<file path="src/rtl/mutex_monitor.sv">
// N-channel mutual-exclusion checker: flags overlap, absence (EXACT mode) and
// over-long single-channel hold, with sticky flag, saturating count and first-vector capture.
module mutex_monitor #(
    parameter int N        = 4,
    parameter int CNT_W    = 16,
    parameter int MAX_HOLD = 8,
    parameter bit EXACT    = 1'b0,
    parameter bit ASSERT_ON = 1'b1
) (
    input  logic             clk,
    input  logic             rst,
    input  logic             en,
    input  logic             clr,
    input  logic [N-1:0]     req,
    output logic             viol,
    output logic [1:0]       viol_code,
    output logic             viol_sticky,
    output logic [CNT_W-1:0] viol_count,
    output logic [N-1:0]     first_vec
);

    // state   | meaning
    // IDLE    | en low, samples ignored, hold counter cleared
    // MONITOR | checking samples, no violation since clr/rst
    // LATCHED | checking samples, first violation captured
    typedef enum logic [1:0] {
        IDLE    = 2'd0,
        MONITOR = 2'd1,
        LATCHED = 2'd2
    } state_t;

    localparam int HW = (MAX_HOLD < 1) ? 1 : $clog2(MAX_HOLD + 2);
    localparam logic [HW-1:0]    HOLD_LIM = HW'(MAX_HOLD + 1);
    localparam logic [HW-1:0]    HOLD_ONE = HW'(1);
    localparam logic [CNT_W-1:0] CNT_ONE  = CNT_W'(1);

    localparam logic [1:0] CODE_NONE    = 2'b00;
    localparam logic [1:0] CODE_OVERLAP = 2'b01;
    localparam logic [1:0] CODE_ABSENCE = 2'b10;
    localparam logic [1:0] CODE_HOLD    = 2'b11;

    state_t           r_state;
    state_t           w_state_nxt;
    logic [HW-1:0]    r_hold_cnt;
    logic [N-1:0]     r_prev;
    logic             r_viol;
    logic [1:0]       r_code;
    logic             r_sticky;
    logic [CNT_W-1:0] r_count;
    logic [N-1:0]     r_first_vec;

    logic             w_overlap;
    logic             w_absent;
    logic             w_onehot;
    logic [HW-1:0]    w_hold_nxt;
    logic             w_hold_hit;

    logic             w_viol_d;
    logic [1:0]       w_code_d;
    logic             w_sticky_d;
    logic [CNT_W-1:0] w_count_d;
    logic [N-1:0]     w_first_vec_d;
    logic [HW-1:0]    w_hold_d;
    logic [N-1:0]     w_prev_d;

    assign w_overlap = ($countones(req) > 1);
    assign w_onehot  = ($countones(req) == 1);
    assign w_absent  = EXACT && (req == '0);

    // Hold counter saturates at the limit so the hold violation fires only on arrival.
    always_comb begin
        w_hold_nxt = '0;
        if (w_onehot) begin
            if ((req == r_prev) && (r_hold_cnt != '0))
                w_hold_nxt = (r_hold_cnt == HOLD_LIM) ? HOLD_LIM : r_hold_cnt + HOLD_ONE;
            else
                w_hold_nxt = HOLD_ONE;
        end
    end

    assign w_hold_hit = (MAX_HOLD != 0) && (w_hold_nxt == HOLD_LIM) && (r_hold_cnt != HOLD_LIM);

    always_ff @(posedge clk) begin
        if (rst) r_state <= IDLE;
        else     r_state <= w_state_nxt;
    end

    always_comb begin
        w_state_nxt = r_state;
        if (!en) begin
            w_state_nxt = IDLE;
        end else begin
            case (r_state)
                IDLE:    w_state_nxt = MONITOR;
                MONITOR: if (w_viol_d) w_state_nxt = LATCHED;
                LATCHED: if (clr) w_state_nxt = MONITOR;
                default: w_state_nxt = IDLE;
            endcase
        end
    end

    always_comb begin
        w_viol_d      = 1'b0;
        w_code_d      = CODE_NONE;
        w_sticky_d    = r_sticky;
        w_count_d     = r_count;
        w_first_vec_d = r_first_vec;
        w_hold_d      = r_hold_cnt;
        w_prev_d      = r_prev;
        if (clr) begin
            w_sticky_d    = 1'b0;
            w_count_d     = '0;
            w_first_vec_d = '0;
            w_hold_d      = '0;
            w_prev_d      = '0;
        end else if (!en) begin
            w_hold_d = '0;
        end else begin
            w_prev_d = req;
            w_hold_d = w_hold_nxt;
            if (w_overlap) begin
                w_viol_d = 1'b1;
                w_code_d = CODE_OVERLAP;
            end else if (w_absent) begin
                w_viol_d = 1'b1;
                w_code_d = CODE_ABSENCE;
            end else if (w_hold_hit) begin
                w_viol_d = 1'b1;
                w_code_d = CODE_HOLD;
            end
            if (w_viol_d) begin
                if (r_count != '1) w_count_d = r_count + CNT_ONE;
                if (!r_sticky) begin
                    w_sticky_d    = 1'b1;
                    w_first_vec_d = req;
                end
            end
        end
    end

    always_ff @(posedge clk) begin
        if (rst) begin
            r_viol      <= 1'b0;
            r_code      <= CODE_NONE;
            r_sticky    <= 1'b0;
            r_count     <= '0;
            r_first_vec <= '0;
            r_hold_cnt  <= '0;
            r_prev      <= '0;
        end else begin
            r_viol      <= w_viol_d;
            r_code      <= w_code_d;
            r_sticky    <= w_sticky_d;
            r_count     <= w_count_d;
            r_first_vec <= w_first_vec_d;
            r_hold_cnt  <= w_hold_d;
            r_prev      <= w_prev_d;
        end
    end

    assign viol        = r_viol;
    assign viol_code   = r_code;
    assign viol_sticky = r_sticky;
    assign viol_count  = r_count;
    assign first_vec   = r_first_vec;

`ifndef SYNTHESIS
    generate
        if (ASSERT_ON) begin : g_assert
            a_no_overlap: assert property (@(posedge clk) disable iff (rst || !en)
                ($countones(req) <= 1))
                else $error("mutex_monitor: overlapping req %b", req);
        end
    endgenerate
`endif

endmodule

</file>
<file path="config.mk">
export PLATFORM = asap7
export DESIGN_NAME = mutex_monitor
export DESIGN_NICKNAME = d
export VERILOG_FILES = /design/src/rtl/mutex_monitor.sv
export SDC_FILE = /design/constraint.sdc
export NUM_CORES = 1
export LEC_CHECK = 0
export BUFFER_PORTS_ARGS = -buffer_cell BUFx4_ASAP7_75t_R
export CORE_UTILIZATION = 43
export CORNER = BC
export CTS_BUF_LIST = BUFx16f_ASAP7_75t_R
export DETAILED_ROUTE_END_ITERATION = 16
export PLACE_DENSITY = 0.75
export SYNTH_ARGS = -nofsm -noshare
export SYNTH_HDL_FRONTEND = slang
export SYNTH_SLANG_ARGS = --single-unit
</file>
<file path="constraint.sdc">
# times in ps, capacitances in fF
create_clock -name clk -period 280 [get_ports clk]
set_clock_uncertainty 5 [all_clocks]
set_input_delay 56 -clock clk [delete_from_list [all_inputs] [get_ports clk]]
set_output_delay 56 -clock clk [all_outputs]
set_load 5 [all_outputs]
</file>
==> impl_metrics.ini, run 1 <==
[outcome]
outcome = finished clean

[yosys]
async_flop_share_pct = 0
synth_cells = 190
yosysSeqAreaShare_pct = 37.2
synth_cell_types = 32
synthFlopType = DFFHQNx1
syn_nets = 199
yosys.area.top_type = DFFHQNx1
synth_most_common_cell = DFFHQNx1
yosys_warnings = 1
synthTopCellsByArea = DFFHQNx1, OA211x2, INVx1
ys_top_cells_by_count = DFFHQNx1, INVx1, OA211x2
synth.avg_cell_area_sq_um = 0.128
synth_area_sq_um = 24.3
yosys.area.top_type_share_pct = 37.2
ys_ff_latch = 31

[timing]
hold_viol_final = 0
period_minus_slack_ps = 270
fmax_mhz = 3710
slew_violations = 0
rsz0062_at_grt = no
tightest_slew_ps = 71.3
finalSetupViolCount = 0
fin_setup_tns_ps = 0
post-route-period-util_pct = 96.3
relSlewSlack_pct = 77.7

[cts]
clkLatencyLatePin_ps = 31
cts.reportedPaths.clkPinSlew_ps = 8
cts_hold_buffers = 0
htree_levels = 2
cts_inserted_buffers = 5
clockBufferDepth = 2
cts_tree = built
clock-sinks = 31
cts-root-buf = BUFx16f
cts.repair.resized = 0

[critical_path]
path_class = primary input to register
worst_r2r_startpoint = viol_count[3]$_SDFFE_PP0P_
r2r_cells = 6
critPathMaxFanout = 11
cp_data_required_time_ps = 295
startpoint = req[1]
cp_data_arrival_time_ps = 285
r2r_end = viol_count[8]$_SDFFE_PP0P_
r2r_setup_slack_ps = 38
end_kind = register
start_kind = primary input

[placed_design]
place_congestion = 0.505
io_buffers = 31
place_hpwl_microns = 336

[finish]
fillerInstances = 286
fin_nets = 245
final_layout_size_suffix_gt1_share_pct = 41.9
area_growth_pct = 30.4
n_antenna_cell = 0

[floorplan]
die_area_sq_um = 90.5
core_sq_um = 54.3
start_util_pct = 44.7
die_w_microns = 9.51
row_count = 27
die_h_microns = 9.51
ios = 32

[routing]
antenna_left = 0
routed_wl_microns = 448
drcViolationCount = 0
vias = 1777
drt_iter0_markers = 19
vias_per_cell = 6.13
drt_pass1_iterations = 3
drt-wirelength-per-cell_microns = 1.54

[job]
cap_violations = 0

[min_path]
min_from = viol_count[6]$_SDFFE_PP0P_
hold_end = viol_count[6]$_SDFFE_PP0P_
hold_depth = 1
hp-class = register to register

[power_and_ir_drop]
powerDensity_nw_per_um2 = 15000
vdd_drop_max_uv = 4540
p_total_mw = 0.474
leakagePower_nw = 20.8

[grt]
grt_max_degree = 22
grt_pass1_wl_microns = 729
first_global_vias = 1660
overflow = 0
track_usage_pct = 6.35
[worst max path at each step]
stage,end,slack (ps),depth (start not counted)
floorplan,first_vec[0]$_SDFFE_PP0P_,-5,9
global placement,viol_count[11]$_SDFFE_PP0P_,-27,10
detailed placement,viol_count[11]$_SDFFE_PP0P_,-30,10
CTS,viol_count[11]$_SDFFE_PP0P_,5,10
global route,viol_count[14]$_SDFFE_PP0P_,5,10
finish,viol_count[14]$_SDFFE_PP0P_,10,10
[where the power goes]
part / switching, mW / internal [mW]
Clock: 0.0751 / 0.164
Combinational: 0.0298 / 0.0295
Sequential: 0.00246 / 0.173
Total: 0.107 / 0.367
[worst max-delay path, stage by stage]
cell	delay, ps
BUFx4	20
INVx8	6
FAx1	41
XNOR2x2	33
OR4x1	31
AND5x2	21
AOI22x1	20
BUFx6f	21
OR4x1	14
AND3x1	17
[state kept, by name, indices dropped and copies added (netlist names)]
register and count:
first_vec 4, r_hold_cnt 4, r_prev 4, viol 1
viol_code 1, viol_count 16, viol_sticky 1
[cell families (layout without fill, tap and decap cells)]
| family | count (synthesis) | count (layout) | synth area share (%) |
|---|---|---|---|
| AOI/OAI and AO/OA | 45 | 46 | 21.3 |
| xor gates and xnor gates | 6 | 6 | 3.96 |
| adders and majority gates | 1 | 1 | 0.841 |
| buffers and inverters | 39 | 84 | 8.89 |
| DFF | 31 | 31 | 37.2 |
| and+or+nand+nor | 68 | 68 | 27.7 |
[per-stage QoR]
stage	utilization, %	hold slack, ps	cells	setup slack, ps	area [sq um]
3_3_place_gp	54.9	33.1	282	-27.1	29.8
6_report	58.3	34.1	290	10.4	31.7
3_5_place_dp	54.9	33.5	282	-30.4	29.8
5_1_grt	58.3	34.9	290	5.15	31.7
2_1_floorplan	-	31.7	190	-5.12	24.5
4_1_cts	58.1	33.9	289	4.80	31.5
[cells in the final DEF (no fill, tap or decap)]
cell type,netlist,final
AND2x2,5,5
INVx4,0,2
OR2x2,7,7
NOR3x1,3,3
NAND3x1,1,1
INVx2,0,2
AOI22x1,1,1
AND4x1,2,2
OR5x1,2,2
OR3x2,1,1
AO211x2,1,1
DFFHQNx1,31,31
AO21x1,10,10
OR4x1,8,8
AND3x2,1,1
NOR2x1,7,7
AND5x2,1,1
FAx1,1,1
OAI21x1,7,7
INVx1,30,27
BUFx3,3,15
NAND2x1,9,9
NAND2x2,1,1
AOI211x1,2,2
OA21x2,5,5
INVx8,0,1
AO22x1,0,1
AO22x2,1,1
XNOR2x2,2,2
BUFx4,0,31
OA211x2,13,13
XOR2x2,4,4
BUFx6f,2,1
BUFx16f,0,5
OR3x1,10,10
AND3x1,10,10
AOI21x1,5,5
[repair_timing]
item,CTS,global route
setup endpoints to repair,0,1
endpoints found under the hold margin,0,0
setup buffers,0,0
[routing by layer]
layer  routed length, microns  track usage (%)
M2                        175             14.4
M4                         45             2.76
M3                        212             11.6
M7                          0                0
M5                         14             2.50
M6                          0                0
[cell type report]
| class | count | area, sq um | share of cell area [%] |
|---|---|---|---|
| multi-input cells | 121 | 13.2 | 41.7 |
| flip-flops and latches | 31 | 9.04 | 28.5 |
| repair buffers | 47 | 4.62 | 14.6 |
| clock buffers | 5 | 1.60 | 5.06 |
| well taps | 54 | 1.57 | 4.97 |
| inverters | 30 | 1.50 | 4.74 |
| clock inverters | 2 | 0.117 | 0.368 |
Power figures use the tool's default switching activity.
==> run 2: changes to the inputs <==
CORE_UTILIZATION = 40   (was 43)
PLACE_DENSITY = 0.71   (was 0.75)
==> run 2 against run 1 <==
Clock power about the same. Maximum frequency decreased by 1.4%. Largest cell class unchanged. Setup slack got worse by 3.7 ps. Highest routed layer unchanged. Global-route usage decreased by 0.63 points. Via count decreased by 0.90%.
==> impl_metrics.ini, run 2 (synthesis gave the netlist of run 1 again) <==
[outcome]
outcome = finished clean

[grt]
track_usage_pct = 5.72
grt_pass1_wl_microns = 715
overflow = 0
first_global_vias = 1654
grt_max_degree = 22

[critical_path]
cp_data_arrival_time_ps = 289
path_class = primary input to register
critPathMaxFanout = 6
path_cells = BUFx4 > INVx8 > FAx1 > XNOR2x2 > OR4x1 > AND5x2 > AOI22x1 > BUFx3 > OR4x1 > AND3x1
max_stage_delay_ps = 42
crit_buf_inv = 3
cp_slowest_cell = FAx1
cp_data_required_time_ps = 296
worst_path_most_repeated_cell = OR4x1
end_kind = register
start_kind = primary input
worst_r2r_startpoint = viol_count[3]$_SDFFE_PP0P_
startpoint = req[1]
path_delay_family = simple AND/OR/NAND/NOR gates

[timing]
fmax_mhz = 3660
period_minus_slack_ps = 273
post-route-period-util_pct = 97.6
setup_slack_ps = 6.62
slew_violations = 0
relSlewSlack_pct = 81.1
tightest_slew_ps = 60.4
hold_viol_final = 0
finalSetupViolCount = 0
rsz0062_at_grt = no

[power_and_ir_drop]
vdd_drop_max_uv = 4610
leakagePower_nw = 20.7
powerDensity_nw_per_um2 = 15000

[floorplan]
die_h_microns = 9.79
start_util_pct = 41.6
die_w_microns = 9.79
row_count = 28
ios = 32
die_area_sq_um = 95.8
core_sq_um = 58.4

[finish]
area_growth_pct = 30.0
largest_register_ffs = 16
layout_common_cells = DFFHQNx1, BUFx4, INVx1, OA211x2, BUFx3
fin_nets = 243
n_antenna_cell = 0
final_layout_size_suffix_gt1_share_pct = 41.5
finalInstanceArea_sq_um = 31.6

[routing]
drcViolationCount = 0
vias_per_cell = 6.07
drt_pass1_iterations = 3
routed_wl_microns = 435
antenna_left = 0
drt-wirelength-per-cell_microns = 1.50
vias = 1761
drt_iter0_markers = 17

[cts]
cts_tree = built
clkLatencyLatePin_ps = 31
clock-sinks = 31
clockBufferDepth = 2
cts-root-buf = BUFx16f
cts.reportedPaths.clkPinSlew_ps = 8
htree_levels = 2
postCtsSetupBuffers = 0
cts_inserted_buffers = 5

[placed_design]
place_congestion = 0.525
place_area_sq_um = 29.7
place_hpwl_microns = 318
pre_cts_ws_ps = -34.7
io_buffers = 31

[job]
cap_violations = 0

[min_path]
min_from = viol_count[15]$_SDFFE_PP0P_
hp-class = register to register
-- run 2: cell types whose count changed in the layout (fill, tap and decap cells not counted) --
cell	previous run	this run
BUFx3	15	13
-- run 2: final cells by class --
class / count / area, sq um
Fill cell: 294 / 26.8
Timing Repair Buffer: 45 / 4.45
Multi-Input combinational cell: 121 / 13.2
Clock buffer: 5 / 1.60
Clock inverter: 2 / 0.117
Inverter: 30 / 1.50
Sequential cell: 31 / 9.04
Tap cell: 56 / 1.63
-- run 2: per-stage QoR --
stage                     hold slack (ps)  util [%]  TNS (ps)  cells  power, mW
after global routing                 35.0      54.0         0    290      0.482
after detailed placement             33.4      50.9      -455    282      0.235
final                                33.4      54.0         0    290      0.472
after CTS                            33.8      53.8         0    289      0.474
after global placement               33.4      50.9      -371    282      0.235
after floorplan                      31.7         -     -22.7    190      0.218
-- run 2: report_power, final --
part           internal, mW  leakage (nW)  switching (mW)  total [mW]
Sequential            0.173          5.10         0.00246       0.175
Combinational        0.0278          13.9          0.0293      0.0571
Clock                 0.164          1.70          0.0759       0.240
-- run 2: repair_timing --
| item | in CTS | in global routing |
|---|---|---|
| hold buffers | 0 | 0 |
| resized for setup | 0 | 0 |
| endpoints found under the setup margin | 0 | 4 |
-- run 2: final timing paths --
| kind | slack [ps] | depth (start not counted) | endpoint |
|---|---|---|---|
| worst min-delay path | 33 | 1 | viol_count[15]$_SDFFE_PP0P_ |
| worst max register to register | 42 | 7 | viol_count[5]$_SDFFE_PP0P_ |
| worst min register to register | 33 | 1 | viol_count[15]$_SDFFE_PP0P_ |
| worst max-delay path | 7 | 10 | viol_count[14]$_SDFFE_PP0P_ |
-- run 2: routing by layer --
layer | up-vias | routed length, microns | GRT usage, %
M1 | 736 | - | -
M2 | 922 | 185 | 12.6
M3 | 80 | 195 | 10.4
M4 | 23 | 32 | 2.39
M5 | 0 | 22 | 2.84
M6 | 0 | 0 | 0
M7 | - | 0 | 0
